==> config.mk <==
export PLATFORM = asap7
export DESIGN_NAME = mpm_port_initiator
export DESIGN_NICKNAME = d
export VERILOG_FILES = /design/src/rtl/mpm_pkg.sv /design/src/rtl/mpm_rsp_fifo.sv /design/src/rtl/mpm_port_initiator.sv
export SDC_FILE = /design/constraint.sdc
export NUM_CORES = 1
export LEC_CHECK = 0
export BUFFER_PORTS_ARGS = -buffer_cell BUFx2_ASAP7_75t_R
export CAP_MARGIN = 10
export CORE_AREA = 0.5 0.5 41 41.2
export CORNER = BC
export CTS_BUF_LIST = BUFx8_ASAP7_75t_R
export DETAILED_ROUTE_END_ITERATION = 6
export DIE_AREA = 0 0 41.5 41.7
export GPL_ROUTABILITY_DRIVEN = 0
export GPL_TIMING_DRIVEN = 0
export PLACE_DENSITY_LB_ADDON = 0.15
export SLEW_MARGIN = 20
export SYNTH_ARGS = -nofsm -noshare
export SYNTH_HDL_FRONTEND = slang
export SYNTH_SLANG_ARGS = --single-unit
==> constraint.sdc <==
# times in ps, capacitances in fF
create_clock -name clk_i -period 220 [get_ports clk_i]
set_clock_uncertainty 20 [all_clocks]
set_input_delay 11 -clock clk_i [delete_from_list [all_inputs] [get_ports clk_i]]
set_output_delay 11 -clock clk_i [all_outputs]
set_load 10 [all_outputs]
==> src/rtl/mpm_pkg.sv <==
// rtl/mpm_pkg.sv - shared defaults, types and width helpers for the multi-ported memory initiator
package mpm_pkg;

    localparam int MPM_WIDTH      = 32;
    localparam int MPM_DEPTH      = 512;
    localparam int MPM_PORTS      = 8;
    localparam int MPM_RD_LATENCY = 1;
    localparam int MPM_RSP_DEPTH  = 4;

    localparam int ADDR_W   = $clog2(MPM_DEPTH);
    localparam int CREDIT_W = $clog2(MPM_RSP_DEPTH) + 1;

    typedef logic [ADDR_W-1:0]    addr_t;
    typedef logic [MPM_WIDTH-1:0] word_t;
    typedef logic [CREDIT_W-1:0]  credit_t;

    // Credit counters must hold the value RSP_DEPTH itself, hence one bit beyond the pointer width
    function automatic int mpm_credit_w(input int rsp_depth);
        return $clog2(rsp_depth) + 1;
    endfunction

endpackage

==> src/rtl/mpm_rsp_fifo.sv <==
// rtl/mpm_rsp_fifo.sv - per-port first-word-fall-through response FIFO
module mpm_rsp_fifo
    import mpm_pkg::*;
#(
    parameter int WIDTH     = MPM_WIDTH,
    parameter int RSP_DEPTH = MPM_RSP_DEPTH
) (
    input  logic                       clk_i,
    input  logic                       rst_i,
    input  logic                       push_i,
    input  logic [WIDTH-1:0]           push_data_i,
    input  logic                       pop_i,
    output logic [WIDTH-1:0]           pop_data_o,
    output logic                       empty_o,
    output logic                       full_o,
    output logic [$clog2(RSP_DEPTH):0] count_o
);

    localparam int PTR_W = $clog2(RSP_DEPTH);

    logic [WIDTH-1:0] store_q [RSP_DEPTH];
    logic [PTR_W-1:0] wr_ptr_q, wr_ptr_d;
    logic [PTR_W-1:0] rd_ptr_q, rd_ptr_d;
    logic [PTR_W:0]   count_q, count_d;
    logic             pop_ok;

    // Head entry is always presented, so data is valid in the same cycle empty_o drops
    assign pop_data_o = store_q[rd_ptr_q];
    assign empty_o    = (count_q == '0);
    assign full_o     = (count_q == (PTR_W+1)'(RSP_DEPTH));
    assign count_o    = count_q;
    assign pop_ok     = pop_i & ~empty_o;

    // Pointer and occupancy next-state; a push and pop together leave the count unchanged
    always_comb begin
        wr_ptr_d = push_i ? wr_ptr_q + 1'b1 : wr_ptr_q;
        rd_ptr_d = pop_ok ? rd_ptr_q + 1'b1 : rd_ptr_q;
        count_d  = count_q;
        case ({push_i, pop_ok})
            2'b10:   count_d = count_q + 1'b1;
            2'b01:   count_d = count_q - 1'b1;
            default: count_d = count_q;
        endcase
    end

    // Control state register
    always_ff @(posedge clk_i) begin
        if (rst_i) begin
            wr_ptr_q <= '0;
            rd_ptr_q <= '0;
            count_q  <= '0;
        end else begin
            wr_ptr_q <= wr_ptr_d;
            rd_ptr_q <= rd_ptr_d;
            count_q  <= count_d;
        end
    end

    // Data storage needs no reset; occupancy alone decides what is valid
    always_ff @(posedge clk_i) begin
        if (push_i) begin
            store_q[wr_ptr_q] <= push_data_i;
        end
    end

endmodule

==> src/rtl/mpm_port_initiator.sv <==
// rtl/mpm_port_initiator.sv - per-port initiator lanes driving an LVT multi-ported memory; optional MPM_CONFLICT_STALL_EN
module mpm_port_initiator
    import mpm_pkg::*;
#(
    parameter int WIDTH      = MPM_WIDTH,
    parameter int DEPTH      = MPM_DEPTH,
    parameter int PORTS      = MPM_PORTS,
    parameter int RD_LATENCY = MPM_RD_LATENCY,
    parameter int RSP_DEPTH  = MPM_RSP_DEPTH
) (
    input  logic                                 clk_i,
    input  logic                                 rst_i,
    input  logic [PORTS-1:0]                     req_valid_i,
    output logic [PORTS-1:0]                     req_ready_o,
    input  logic [PORTS-1:0]                     req_write_i,
    input  logic [PORTS-1:0][$clog2(DEPTH)-1:0]  req_addr_i,
    input  logic [PORTS-1:0][WIDTH-1:0]          req_data_i,
    output logic [PORTS-1:0]                     rsp_valid_o,
    input  logic [PORTS-1:0]                     rsp_ready_i,
    output logic [PORTS-1:0][WIDTH-1:0]          rsp_data_o,
    output logic [PORTS-1:0][$clog2(DEPTH)-1:0]  mem_addr_o,
    output logic [PORTS-1:0]                     mem_en_o,
    output logic [PORTS-1:0][WIDTH-1:0]          mem_d_o,
    input  logic [PORTS-1:0][WIDTH-1:0]          mem_q_i
);

    localparam int LANE_ADDR_W = $clog2(DEPTH);
    localparam int LANE_CRED_W = mpm_credit_w(RSP_DEPTH);
    localparam int CNT_W       = $clog2(RSP_DEPTH) + 1;

    logic [PORTS-1:0]                   conflict_stall;
    logic [PORTS-1:0]                   acc_wr;
    logic [PORTS-1:0]                   acc_rd;
    logic [PORTS-1:0]                   rsp_pop;
    logic [PORTS-1:0]                   fifo_push;
    logic [PORTS-1:0]                   fifo_empty;
    logic [PORTS-1:0]                   fifo_full;
    logic [PORTS-1:0][CNT_W-1:0]        fifo_count;
    logic [LANE_CRED_W-1:0]             credit [PORTS];

    // Bit 0 marks the cycle the address is on the bus, bits 1..RD_LATENCY track the memory latency
    logic [RD_LATENCY:0]                rd_pipe_q [PORTS];
    logic [RD_LATENCY:0]                rd_pipe_d [PORTS];

    logic [PORTS-1:0]                   mem_en_q, mem_en_d;
    logic [PORTS-1:0][LANE_ADDR_W-1:0]  mem_addr_q, mem_addr_d;
    logic [PORTS-1:0][WIDTH-1:0]        mem_d_q, mem_d_d;

    assign mem_en_o    = mem_en_q;
    assign mem_addr_o  = mem_addr_q;
    assign mem_d_o     = mem_d_q;
    assign rsp_valid_o = ~fifo_empty;

    // Same-address write arbitration: the lowest-index writer proceeds, higher writers retry
    always_comb begin
        conflict_stall = '0;
`ifdef MPM_CONFLICT_STALL_EN
        for (int p = 1; p < PORTS; p++) begin
            for (int k = 0; k < p; k++) begin
                if (req_valid_i[k] && req_write_i[k] && req_write_i[p] &&
                    (req_addr_i[k] == req_addr_i[p])) begin
                    conflict_stall[p] = 1'b1;
                end
            end
        end
`endif
    end

    // Credits: every slot is owned by either an in-flight read or a queued response
    always_comb begin
        for (int p = 0; p < PORTS; p++) begin
            credit[p] = LANE_CRED_W'(RSP_DEPTH - $countones(rd_pipe_q[p]) - int'(fifo_count[p]));
        end
    end

    // Handshake: writes never need credit, reads need a free response slot
    always_comb begin
        for (int p = 0; p < PORTS; p++) begin
            req_ready_o[p] = !rst_i && (req_write_i[p] || (credit[p] != '0)) && !conflict_stall[p];
            acc_wr[p]      = req_valid_i[p] && req_ready_o[p] && req_write_i[p];
            acc_rd[p]      = req_valid_i[p] && req_ready_o[p] && !req_write_i[p];
            rsp_pop[p]     = rsp_valid_o[p] && rsp_ready_i[p];
        end
    end

    // Memory port next-state: address holds when idle so the memory sees a stable bus
    always_comb begin
        for (int p = 0; p < PORTS; p++) begin
            mem_en_d[p]   = acc_wr[p];
            mem_addr_d[p] = (acc_wr[p] || acc_rd[p]) ? req_addr_i[p] : mem_addr_q[p];
            mem_d_d[p]    = acc_wr[p] ? req_data_i[p] : '0;
        end
    end

    // Read-latency tracking; the oldest bit lines up with valid mem_q data
    always_comb begin
        for (int p = 0; p < PORTS; p++) begin
            rd_pipe_d[p] = {rd_pipe_q[p][RD_LATENCY-1:0], acc_rd[p]};
            // Credit accounting keeps this gate transparent; it only guards the oldest entry
            fifo_push[p] = rd_pipe_q[p][RD_LATENCY] && (!fifo_full[p] || rsp_pop[p]);
        end
    end

    // Registered memory port and read pipeline; reset drops any read still in flight
    always_ff @(posedge clk_i) begin
        if (rst_i) begin
            mem_en_q   <= '0;
            mem_addr_q <= '0;
            mem_d_q    <= '0;
            for (int p = 0; p < PORTS; p++) begin
                rd_pipe_q[p] <= '0;
            end
        end else begin
            mem_en_q   <= mem_en_d;
            mem_addr_q <= mem_addr_d;
            mem_d_q    <= mem_d_d;
            for (int p = 0; p < PORTS; p++) begin
                rd_pipe_q[p] <= rd_pipe_d[p];
            end
        end
    end

    for (genvar g = 0; g < PORTS; g++) begin : g_lane
        mpm_rsp_fifo #(
            .WIDTH     (WIDTH),
            .RSP_DEPTH (RSP_DEPTH)
        ) u_rsp_fifo (
            .clk_i       (clk_i),
            .rst_i       (rst_i),
            .push_i      (fifo_push[g]),
            .push_data_i (mem_q_i[g]),
            .pop_i       (rsp_pop[g]),
            .pop_data_o  (rsp_data_o[g]),
            .empty_o     (fifo_empty[g]),
            .full_o      (fifo_full[g]),
            .count_o     (fifo_count[g])
        );
    end

endmodule

==> results of run 1 <==
cell families after synthesis:
group,count (synthesis)
and+or+nand+nor,2068
xor gates and xnor gates,32
DFF,1448
buffers and inverters,1395
AOI/OAI and AO/OA,2004
report_power, final:
group / switching, mW / total [mW] / leakage (nW) / internal, mW
clock network: 3.99 / 8.10 / 32.1 / 4.11
registers: 0.893 / 12.3 / 217 / 11.4
logic: 4.90 / 9.47 / 652 / 4.57
total: 9.78 / 29.8 / 901 / 20.0
flip-flops by register name, indices dropped and copies added, names as in the netlist, named ones only:
name and cells:
mem_en_o 8, mem_d_o 256, rd_pipe_q 16, mem_addr_o 72
g_lane.u_rsp_fifo.count_o 24, g_lane.u_rsp_fifo.wr_ptr_q 16, g_lane.u_rsp_fifo.rd_ptr_q 16, g_lane.u_rsp_fifo.store_q 1024
Yosys cell counts (all sizes together) (12+ instances only):
library cell / n / share of area, %
OR4: 36 / 0.41
INV: 925 / 4.5
NOR2: 784 / 7.7
XNOR2: 28 / 0.52
OA21: 524 / 6.0
AND2: 296 / 2.9
OA211: 328 / 4.3
AND3: 80 / 0.79
DFFHQN: 1448 / 47
OAI21: 20 / 0.26
OR3: 24 / 0.24
OR2: 12 / 0.12
NAND2: 800 / 7.9
AND4: 20 / 0.24
AO21: 1108 / 11
AOI21: 24 / 0.31
BUF: 470 / 5.1
stage by stage:
step	area [µm²]	TNS [ps]	total power, mW	hold WS (ps)
after global routing	1350	-27730	30.1	-59.4
after floorplan	891	0	17.7	-6.05
after global placement	991	-789	19.2	5.88
after detailed placement	991	-933	19.2	5.94
after CTS	1180	-19888	27.7	-87.0
final	1350	-22665	29.8	-53.6
final cells by class:
class,instances,area [µm²],area share [%]
buffer,470,55.3,4.09
clock buffer,195,34.1,2.53
clock inverter,84,5.09,0.377
inverter,925,40.8,3.02
multi-input combinational,4104,384,28.4
sequential,1448,422,31.3
tap,376,11.0,0.812
timing repair buffer,5227,398,29.5
routing by layer:
layer | share of wire [%] | vias up | global-route usage (%)
M1 | - | 32900 | -
M7 | 1.5 | - | 0
M5 | 12 | 374 | 9.82
M4 | 17 | 3930 | 10.7
M6 | 0.79 | 187 | 0.297
M2 | 23 | 48600 | 40.5
M3 | 46 | 12500 | 38.8
what timing repair did:
| item | in CTS | in global routing |
|---|---|---|
| endpoints found under the setup margin | 307 | 1160 |
| gates cloned | 3 | 19 |
| resized for setup | 679 | 386 |
| endpoints found under the hold margin | 1448 | 1040 |
| hold buffers | 1780 | 2141 |
| setup buffers | 63 | 5 |
| pin swaps | 15 | 4 |
worst max-delay path: cells and delay by family, from the launching register on:
family / cells / cell delay, ps
AO/OA/AOI/OAI: 2 / 43
buffers and inverters: 3 / 69
flip-flops: 1 / 46
AND/OR/NAND/NOR: 1 / 14
worst min-delay path by stage:
stage	from	to	slack, ps	depth (start not counted)
CTS	mem_q_i[193]	g_lane[6].u_rsp_fifo.store_q[3][1]	-87	2
global route	req_addr_i[31]	mem_addr_o[31]	-59	4
finish	req_write_i[7]	rd_pipe_q[1][6]	-54	5
global placement	req_data_i[169]	mem_d_o[169]	6	2
floorplan	req_data_i[100]	mem_d_o[100]	-6	1
detailed placement	req_data_i[247]	mem_d_o[247]	6	2
==> out/results.tsv, run 1 <==
stage	metric	value	unit
setup_path	slowest CP cell	DFFHQNx1	
routing	detailed-routed wire length on M3	19.2	mm
die	core area	0.00164	mm²
logic_synthesis	Synth Flop Type	DFFHQNx1	
min_path	Worst Hold Class	primary input to register	
sta	setup slack after layout	-82.7	ps
sta	Worst Tran Pin Value	105	ps
setup_path	Max FO, Critical Path	10	
status	failing checks	hold timing, setup timing	
cells_and_area	commonest non-fill, non-tap cell in the layout	BUFx2	
grt	pin count of the biggest net entering global routing	17	
cts	clk slew on worst S/H paths	12	ps
grt	vias in the first global route	70800	
logic_synthesis	simple-gate share of the synthesized area	20.5	%
setup_path	Worst Setup End Kind	primary output	
status	status	complete, but fails checks	
setup_path	worst reg-to-reg setup slack	-22	ps
job	Max-Cap Viols	0	
grt	grt ovf	0	
cells_and_area	final non-filler cell total	12800	
routing	Pre-Repair DR Iteration Count	5	
die	die width	41.5	µm
logic_synthesis	warnings from Yosys	1	
cts	Clock Sinks	1448	
routing	WL/cell	3.24	µm
power	Power Density	22100	mW/mm²
logic_synthesis	sequential area share after synthesis	47.4	%
sta	WHS	-53.6	ps
routing	WL M2	9.67	mm
logic_synthesis	XOR/XNOR Fraction of Synth Area	0.589	%
logic_synthesis	Synth Instances	6947	
grt	total track usage	20.2	%
setup_path	R2R Path Start	g_lane[1].u_rsp_fifo.count_o[2]	
routing	DRT antenna net count	0	
sta	Max Slew Vio Count	0	
placement	pre-CTS setup slack	-18.5	ps
die	Initial Util	54.4	%
logic_synthesis	syn_nets	7557	
placement	Placed Instances	8540	
routing	drc violations	0	
setup_path	max incr delay on CP	46	ps
cts	CTS tree	built	
routing	detailed-route via count	98600	
sta	unrepaired setup endpoints after global routing	yes	
die	I/O pins	1218	
cells_and_area	Finished Core Util	82.5	%
setup_path	Critical Path Source Type	register	
sta	Final Hold Fails	225	
logic_synthesis	adder-cell area share of the yosys netlist	0	%
routing	post-detailed-routing wire length	41.6	mm
routing	DRT iter0 DRCs	2151	
setup_path	worst flop-to-flop path endpoint	g_lane[1].u_rsp_fifo.store_q[0][14]	
setup_path	CP Data Arrival Time	272	ps
cts	CTS Buf Count	164	
routing	M4 WL	6.90	mm
logic_synthesis	synthesized cell area	891	µm²
die	die height	41.7	µm
setup_path	most used cell, CP	AO21x1	
die	FP Rows	150	
setup_path	critical path required time	189	ps
cts	Max H-tree Level	4	
cells_and_area	antenna cell count	0	
setup_path	Reg2Reg Depth	9	
routing	Vias per Instance	7.68	
cts	clock buffer depth	3	
power	Peak VDD IR	8.42	mV
setup_path	worst-path cell chain	BUFx6f, BUFx4f, NOR2x1, AO21x1, AO21x1, BUFx3	
logic_synthesis	largest family of logic cells by synthesized area	compound AO/OA/AOI/OAI gates	
cells_and_area	area grow syn2layout	51.5	%
sta	Max-slew headroom	67.2	%
die	die area	0.00173	mm²
grt	global-route wire length before repair	42.5	mm
placement	input/output buffers	1217	
setup_path	Worst Setup EP	rsp_data_o[48]	
cells_and_area	share of layout cells above drive strength 1	58.5	%
cts	clock root cell	BUFx8	
logic_synthesis	Syn Area/Cell	0.128	µm²
cells_and_area	FILL cells	5131	
placement	hpwl dp	20.2	mm
sta	final setup vio count	1093	
cells_and_area	# nets final	13000	
logic_synthesis	compound-gate portion of the synthesized area	21.9	%
cts	Clk Latency, worst-skew pair	87	ps
sta	crit path time final	303	ps
logic_synthesis	Yosys reg bits	1448	
sta	final worst-path cycle share	138	%
logic_synthesis	ys async rst share	0	%
power	Pleak	901	nW
logic_synthesis	library cells used by synthesis	28	
setup_path	Crit Path Class	register to primary output	
cells_and_area	most frequent cells in the layout	BUFx2, DFFHQNx1, AO21x1, INVx1, NAND2x1	
sta	FMAX	3.30	GHz
No activity file was read; power rests on OpenSTA's default activity.
==> inputs of run 2 (changes only) <==
Settings changed: CELL_PAD_IN_SITES_DETAIL_PLACEMENT set to 0, CELL_PAD_IN_SITES_GLOBAL_PLACEMENT set to 2, CORE_AREA 0.5 0.5 41 41.2 to unset, CORE_MARGIN set to 0.5, CORE_UTILIZATION set to 37, DIE_AREA 0 0 41.5 41.7 to unset.
==> run 2 against run 1 <==
The flow still finishes with violations (hold timing, setup timing). Largest power group unchanged. Sequential cell count did not move. Routed wire length fell by 20%. Global-route usage fell by 6.3 points. Cell area barely moved.
==> out/results.tsv, run 2 (synthesis results as in run 1) <==
stage	metric	value	unit	change
routing	Pre-Repair DR Iteration Count	6		was 5
sta	setup slack after layout	-66.1	ps	was -82.7 ps
sta	Max-slew headroom	74.1	%	was 67.2%
die	die area	0.00251	mm²	was 0.00173 mm²
placement	input/output buffers	1217		unchanged
cells_and_area	area grow syn2layout	51.5	%	about the same
routing	WL M2	11.6	mm	was 9.67 mm
grt	grt ovf	0		unchanged
cts	clock root cell	BUFx8		unchanged
setup_path	Crit Path Class	register to primary output		unchanged
grt	vias in the first global route	67700		was 70800
cells_and_area	# nets final	13000		about the same
routing	M4 WL	3.58	mm	was 6.90 mm
routing	post-detailed-routing wire length	33.4	mm	was 41.6 mm
power	Pleak	891	nW	was 901 nW
cts	CTS tree	built		unchanged
cells_and_area	share of layout cells above drive strength 1	58.3	%	was 58.5%
die	core area	0.00240	mm²	was 0.00164 mm²
setup_path	max incr delay on CP	50	ps	was 46 ps
min_path	Worst Hold Class	primary input to register		unchanged
setup_path	Critical Path Source Type	register		unchanged
cells_and_area	FILL cells	12300		was 5131
die	I/O pins	1218		unchanged
routing	detailed-route via count	85700		was 98600
setup_path	Worst Setup End Kind	primary output		unchanged
cts	Max H-tree Level	4		unchanged
grt	pin count of the biggest net entering global routing	17		unchanged
die	FP Rows	181		was 150
cells_and_area	antenna cell count	0		unchanged
cells_and_area	max FFs per register	1024		unchanged
power	Power Density	21700	mW/mm²	was 22100 mW/mm²
setup_path	Top delay family on crit path	buffers and inverters		unchanged
cts	Clk Latency, worst-skew pair	85	ps	was 87 ps
status	failing checks	hold timing, setup timing		unchanged
routing	DRT iter0 DRCs	1288		was 2151
setup_path	CP Data Arrival Time	255	ps	was 272 ps
cells_and_area	most frequent cells in the layout	BUFx2, DFFHQNx1, INVx1, AO21x1, NAND2x1		was BUFx2, DFFHQNx1, AO21x1, INVx1, NAND2x1
die	die height	50.1	µm	was 41.7 µm
sta	final setup vio count	1138		was 1093
sta	Worst Tran Pin Value	82.8	ps	was 105 ps
cells_and_area	largest reg by FF count	g_lane.u_rsp_fifo.store_q		unchanged
cts	CTS Buf Count	176		was 164
cts	Clock Sinks	1448		unchanged
sta	final worst-path cycle share	130	%	was 138%
sta	Final Hold Fails	309		was 225
die	Initial Util	37.2	%	was 54.4%
setup_path	critical path required time	189	ps	about the same
setup_path	most used cell, CP	BUFx3		was AO21x1
setup_path	worst-path cell chain	BUFx3, BUFx6f, BUFx3, AO21x1, AO21x1, BUFx3		was BUFx6f, BUFx4f, NOR2x1, AO21x1, AO21x1, BUFx3
die	die width	50.1	µm	was 41.5 µm
status	status	complete, but fails checks		unchanged
setup_path	slowest CP cell	DFFHQNx2		was DFFHQNx1
placement	pre-CTS setup slack	-19.9	ps	was -18.5 ps
power	Design Power	29.2	mW	was 29.8 mW
cts	clk slew on worst S/H paths	12	ps	about the same
routing	WL/cell	2.58	µm	was 3.24 µm
power	Peak VDD IR	12.7	mV	was 8.42 mV
grt	global-route wire length before repair	41.8	mm	was 42.5 mm
routing	detailed-routed wire length on M3	16.0	mm	was 19.2 mm
cts	clock buffer depth	3		unchanged
placement	hpwl dp	22.0	mm	was 20.2 mm
sta	Max Slew Vio Count	0		unchanged
routing	DRT antenna net count	0		unchanged
sta	unrepaired setup endpoints after global routing	yes		unchanged
setup_path	Worst Path Buf+Inv	4		was 3
job	Max-Cap Viols	0		unchanged
cells_and_area	commonest non-fill, non-tap cell in the layout	BUFx2		unchanged
routing	drc violations	0		unchanged
setup_path	worst reg-to-reg setup slack	-13	ps	was -22 ps
sta	crit path time final	286	ps	was 303 ps
grt	total track usage	13.9	%	was 20.2%
sta	FMAX	3.49	GHz	was 3.30 GHz
setup_path	Max FO, Critical Path	10		unchanged
sta	WHS	-52.2	ps	was -53.6 ps
routing	Vias per Instance	6.61		was 7.68
## run 2: cell types whose count changed in the layout (fill, tap and decap cells not counted), sizes merged
cell | before | now
BUF | 5892 | 5923
INV | 1007 | 1022
## run 2: final cells by class
| class | instances | area [µm²] | area share, % |
|---|---|---|---|
| plain buffers | 470 | 54.2 | 4.01 |
| clock buffers | 209 | 36.6 | 2.71 |
| clock inverters | 99 | 5.34 | 0.395 |
| inverters | 925 | 40.8 | 3.02 |
| multi-input cells | 4104 | 384 | 28.4 |
| flip-flops and latches | 1448 | 422 | 31.3 |
| well taps | 453 | 13.2 | 0.978 |
| repair buffers | 5244 | 394 | 29.2 |
## run 2: worst min-delay path, delay by kind of cell
family | cells | cell delay (ps)
buf+inv | 3 | 36
compound gates | 1 | 21
## run 2: metrics by stage
stage | setup TNS [ps] | instance area (µm²) | std cells | util, %
2_1_floorplan | 0 | 891 | 6947 | -
3_3_place_gp | -1958 | 993 | 8617 | 41.5
3_5_place_dp | -2174 | 993 | 8617 | 41.5
4_1_cts | -22017 | 1190 | 10800 | 49.5
5_1_grt | -27869 | 1350 | 13000 | 56.4
6_report | -19492 | 1350 | 13000 | 56.4
## run 2: power breakdown
part / internal [mW] / switching [mW] / leakage (nW) / total, mW
Sequential: 11.4 / 0.776 / 217 / 12.2
Combinational: 4.45 / 4.44 / 639 / 8.89
Clock: 4.38 / 3.81 / 34.1 / 8.20
## run 2: metal layers
layer | part of all wire, % | track usage [%]
M3 | 48 | 27.3
M5 | 6.3 | 5.74
M4 | 11 | 5.57
M6 | 0.033 | 0.00988
M7 | 0.13 | 0
M2 | 35 | 29.7
## run 2: repair_timing
item                                   in CTS  in global routing
hold buffers                             1798               2161
pin swaps                                  24                  4
endpoints found under the hold margin    1448               1063
setup buffers                              55                  3
cloned                                      2                  8
gates resized for setup                   634                226
setup endpoints to repair                 325               1279
## run 2: path summary, 6_finish.rpt
kind                                               to  depth (start not counted)                       startpoint
hold / removal                         mem_addr_o[13]                          4                   req_addr_i[13]
setup / recovery                       rsp_data_o[19]                          6                         register
hold reg to reg                       rd_pipe_q[0][5]                          1                  rd_pipe_q[0][4]
setup reg to reg  g_lane[0].u_rsp_fifo.store_q[1][23]                          8  g_lane[0].u_rsp_fifo.count_o[2]
==> inputs of run 3 (changes only) <==
Settings changed: PLACE_DENSITY_LB_ADDON 0.15 to 0.2.
==> run 3 against run 2 <==
The flow still finishes with violations (hold timing, setup timing). Sequential power about the same. Global-route usage down 0.18 points. Setup slack lost 1.8 ps. Worst hold slack worse by 0.57 ps. Count of clock-buffer cells in the layout rose by 13. Cell area rose by 0.36%. Total power grew 1.3%. Utilization grew 0.20 points. Critical path depth unchanged. Routed wire length is essentially flat. Critical endpoint is now rsp_data_o[50].
==> out/results.tsv, run 3 (synthesis results as in run 1) <==
stage	metric	value	unit	change
status	status	complete, but fails checks		unchanged
status	failing checks	hold timing, setup timing		unchanged
setup_path	Top delay family on crit path	buffers and inverters		unchanged
sta	WHS	-52.8	ps	was -52.2 ps
setup_path	Worst Setup End Kind	primary output		unchanged
die	die height	50.1	µm	unchanged
sta	crit path time final	288	ps	was 286 ps
sta	final worst-path cycle share	131	%	was 130%
sta	Max Slew Vio Count	0		unchanged
setup_path	critical path required time	189	ps	about the same
placement	pre-CTS setup slack	-20.7	ps	was -19.9 ps
min_path	Hold Path End	mem_addr_o[51]		was mem_addr_o[13]
setup_path	R2R Path Start	rd_pipe_q[0][5]		was g_lane[0].u_rsp_fifo.count_o[2]
sta	final setup vio count	972		was 1138
routing	post-detailed-routing wire length	33.4	mm	about the same
sta	setup TNS	-19605	ps	was -19492 ps
cts	clock buffer depth	3		unchanged
setup_path	max incr delay on CP	43	ps	was 50 ps
cells_and_area	antenna cell count	0		unchanged
placement	DP Area	993	µm²	unchanged
cells_and_area	# nets final	13000		about the same
power	clock power share	28.7	%	was 28.0%
setup_path	Worst Path Buf+Inv	3		was 4
cts	Clk Latency, worst-skew pair	85	ps	about the same
power	Internal	20.5	mW	was 20.2 mW
sta	Max-slew headroom	69.0	%	was 74.1%
setup_path	Critical Path Source Type	register		unchanged
power	power share of the combinational group	30.3	%	was 30.4%
grt	grt ovf	0		unchanged
die	Initial Util	37.2	%	unchanged
setup_path	CP Data Arrival Time	257	ps	was 255 ps
min_path	hold path start	req_addr_i[51]		was req_addr_i[13]
grt	global-route wire length before repair	41.5	mm	was 41.8 mm
cells_and_area	area grow syn2layout	52.0	%	was 51.5%
routing	DRT iter0 DRCs	1220		was 1288
cells_and_area	final instance area	0.00136	mm²	was 0.00135 mm²
setup_path	Reg2Reg Depth	6		was 8
cts	clock root cell	BUFx8		unchanged
power	Pleak	897	nW	was 891 nW
power	Power Density	21800	mW/mm²	was 21700 mW/mm²
die	core area	0.00240	mm²	unchanged
setup_path	worst reg-to-reg setup slack	-23	ps	was -13 ps
setup_path	Crit Path Class	register to primary output		unchanged
power	Sw Pwr	9.09	mW	was 9.03 mW
sta	setup slack after layout	-67.9	ps	was -66.1 ps
setup_path	worst flop-to-flop path endpoint	mem_addr_o[22]		was g_lane[0].u_rsp_fifo.store_q[1][23]
setup_path	worst-path cell chain	BUFx6f, BUFx4f, NOR2x1, AO21x1, AO21x1, BUFx3		was BUFx3, BUFx6f, BUFx3, AO21x1, AO21x1, BUFx3
cts	Clock Sinks	1448		unchanged
cells_and_area	max FFs per register	1024		unchanged
grt	pin count of the biggest net entering global routing	17		unchanged
routing	Pre-Repair DR Iteration Count	6		unchanged
routing	drc violations	0		unchanged
sta	unrepaired setup endpoints after global routing	yes		unchanged
grt	vias in the first global route	68300		was 67700
cells_and_area	most frequent cells in the layout	BUFx2, DFFHQNx1, AO21x1, INVx1, NAND2x1		was BUFx2, DFFHQNx1, INVx1, AO21x1, NAND2x1
setup_path	Max FO, Critical Path	10		unchanged
min_path	Hold Crit Depth	4		unchanged
sta	Worst Tran Pin Value	99.1	ps	was 82.8 ps
routing	Vias per Instance	6.62		was 6.61
placement	input/output buffers	1217		unchanged
die	FP Rows	181		unchanged
cts	CTS tree	built		unchanged
power	Peak VDD IR	14.2	mV	was 12.7 mV
cts	CTS Buf Count	175		was 176
cts	Max H-tree Level	4		unchanged
job	Max-Cap Viols	0		unchanged
die	die width	50.1	µm	unchanged
sta	Final Hold Fails	297		was 309
die	I/O pins	1218		unchanged
routing	DRT antenna net count	0		unchanged
placement	hpwl dp	21.5	mm	was 22.0 mm
grt	total track usage	13.7	%	was 13.9%
sta	FMAX	3.47	GHz	was 3.49 GHz
routing	WL/cell	2.57	µm	was 2.58 µm
setup_path	slowest CP cell	DFFHQNx1		was DFFHQNx2
setup_path	most used cell, CP	AO21x1		was BUFx3
cells_and_area	commonest non-fill, non-tap cell in the layout	BUFx2		unchanged
cells_and_area	largest reg by FF count	g_lane.u_rsp_fifo.store_q		unchanged
die	die area	0.00251	mm²	unchanged
cells_and_area	share of layout cells above drive strength 1	58.5	%	was 58.3%
power	Flop pwr share	41.1	%	was 41.6%
power	switching share of power	30.7	%	was 30.9%
routing	detailed-route via count	85800		was 85700
cts	clk slew on worst S/H paths	13	ps	was 12 ps
min_path	Worst Hold Class	primary input to register		unchanged
-- run 3: cell types whose count changed in the layout (fill, tap and decap cells not counted), sizes merged --
cell | previous run | this run
CKINVDC | 2 | 1
INV | 1022 | 1016
BUF | 5923 | 5949
-- run 3: layout make-up --
type,instances,area [µm²]
fillers,12100,1040
flip-flops and latches,1448,422
repair buffers,5257,397
multi-input cells,4104,384
plain buffers,470,54.4
inverters,925,40.8
clock buffers,222,38.8
well taps,453,13.2
clock inverters,92,5.09
-- run 3: power groups by stage --
stage | combinational [mW] | sequential (mW) | clock [mW]
after global placement | 6.80 | 12.4 | 0
after global routing | 9.22 | 12.2 | 8.85
final | 8.97 | 12.2 | 8.49
after floorplan | 5.33 | 12.4 | 0
after CTS | 7.86 | 12.2 | 8.51
after detailed placement | 6.82 | 12.4 | 0
-- run 3: per-layer routing --
metal  global-route usage, %  part of all wire (%)  routed length [µm]  vias to the layer above
M5                      5.08                   6.0                2010                       30
M7                         0                  0.25                  84                        -
M1                         -                     -                   -                    33000
M2                      29.3                    35               11500                    45800
M3                      27.6                    49               16300                     5527
M6                         0                 0.012                   4                       22
M4                      5.24                    10                3490                     1423
-- run 3: worst register-to-register path, stage by stage (launching register included) --
cell	delay, ps
DFFHQNx1	45
BUFx3	20
XNOR2x1	14
OR5x1	37
AND2x2	22
NAND2x1	35
OA211x2	40
-- run 3: worst max path at each step --
| stage | start | end | slack (ps) | cells past startpoint |
|---|---|---|---|---|
| 6_report | register | rsp_data_o[50] | -68 | 6 |
| 5_1_grt | register | rsp_data_o[106] | -79 | 6 |
| 4_1_cts | register | rsp_data_o[106] | -79 | 6 |
| 3_5_place_dp | rd_pipe_q[0][3] | mem_addr_o[10] | -21 | 5 |
| 3_3_place_gp | rst_i | mem_d_o[11] | -21 | 6 |
| 2_1_floorplan | g_lane[0].u_rsp_fifo.count_o[1] | g_lane[0].u_rsp_fifo.count_o[0] | 6 | 6 |
-- run 3: timing repair --
action / 4_1_cts / 5_1_grt
endpoints found under the hold margin: 1448 / 1043
endpoints found under the setup margin: 341 / 1103
hold buffers: 1800 / 2163
cloned: 2 / 10
pin swaps: 21 / 2
resized for setup: 627 / 303
setup buffers: 63 / 2
-- run 3: stage by stage --
step / hold slack [ps] / power (mW) / instances / util [%]
2_1_floorplan: -6.05 / 17.7 / 6947 / -
3_3_place_gp: 5.89 / 19.2 / 8617 / 41.5
3_5_place_dp: 5.96 / 19.2 / 8617 / 41.5
4_1_cts: -93.8 / 28.5 / 10800 / 49.6
5_1_grt: -63.2 / 30.3 / 13000 / 56.6
6_report: -52.8 / 29.6 / 13000 / 56.6
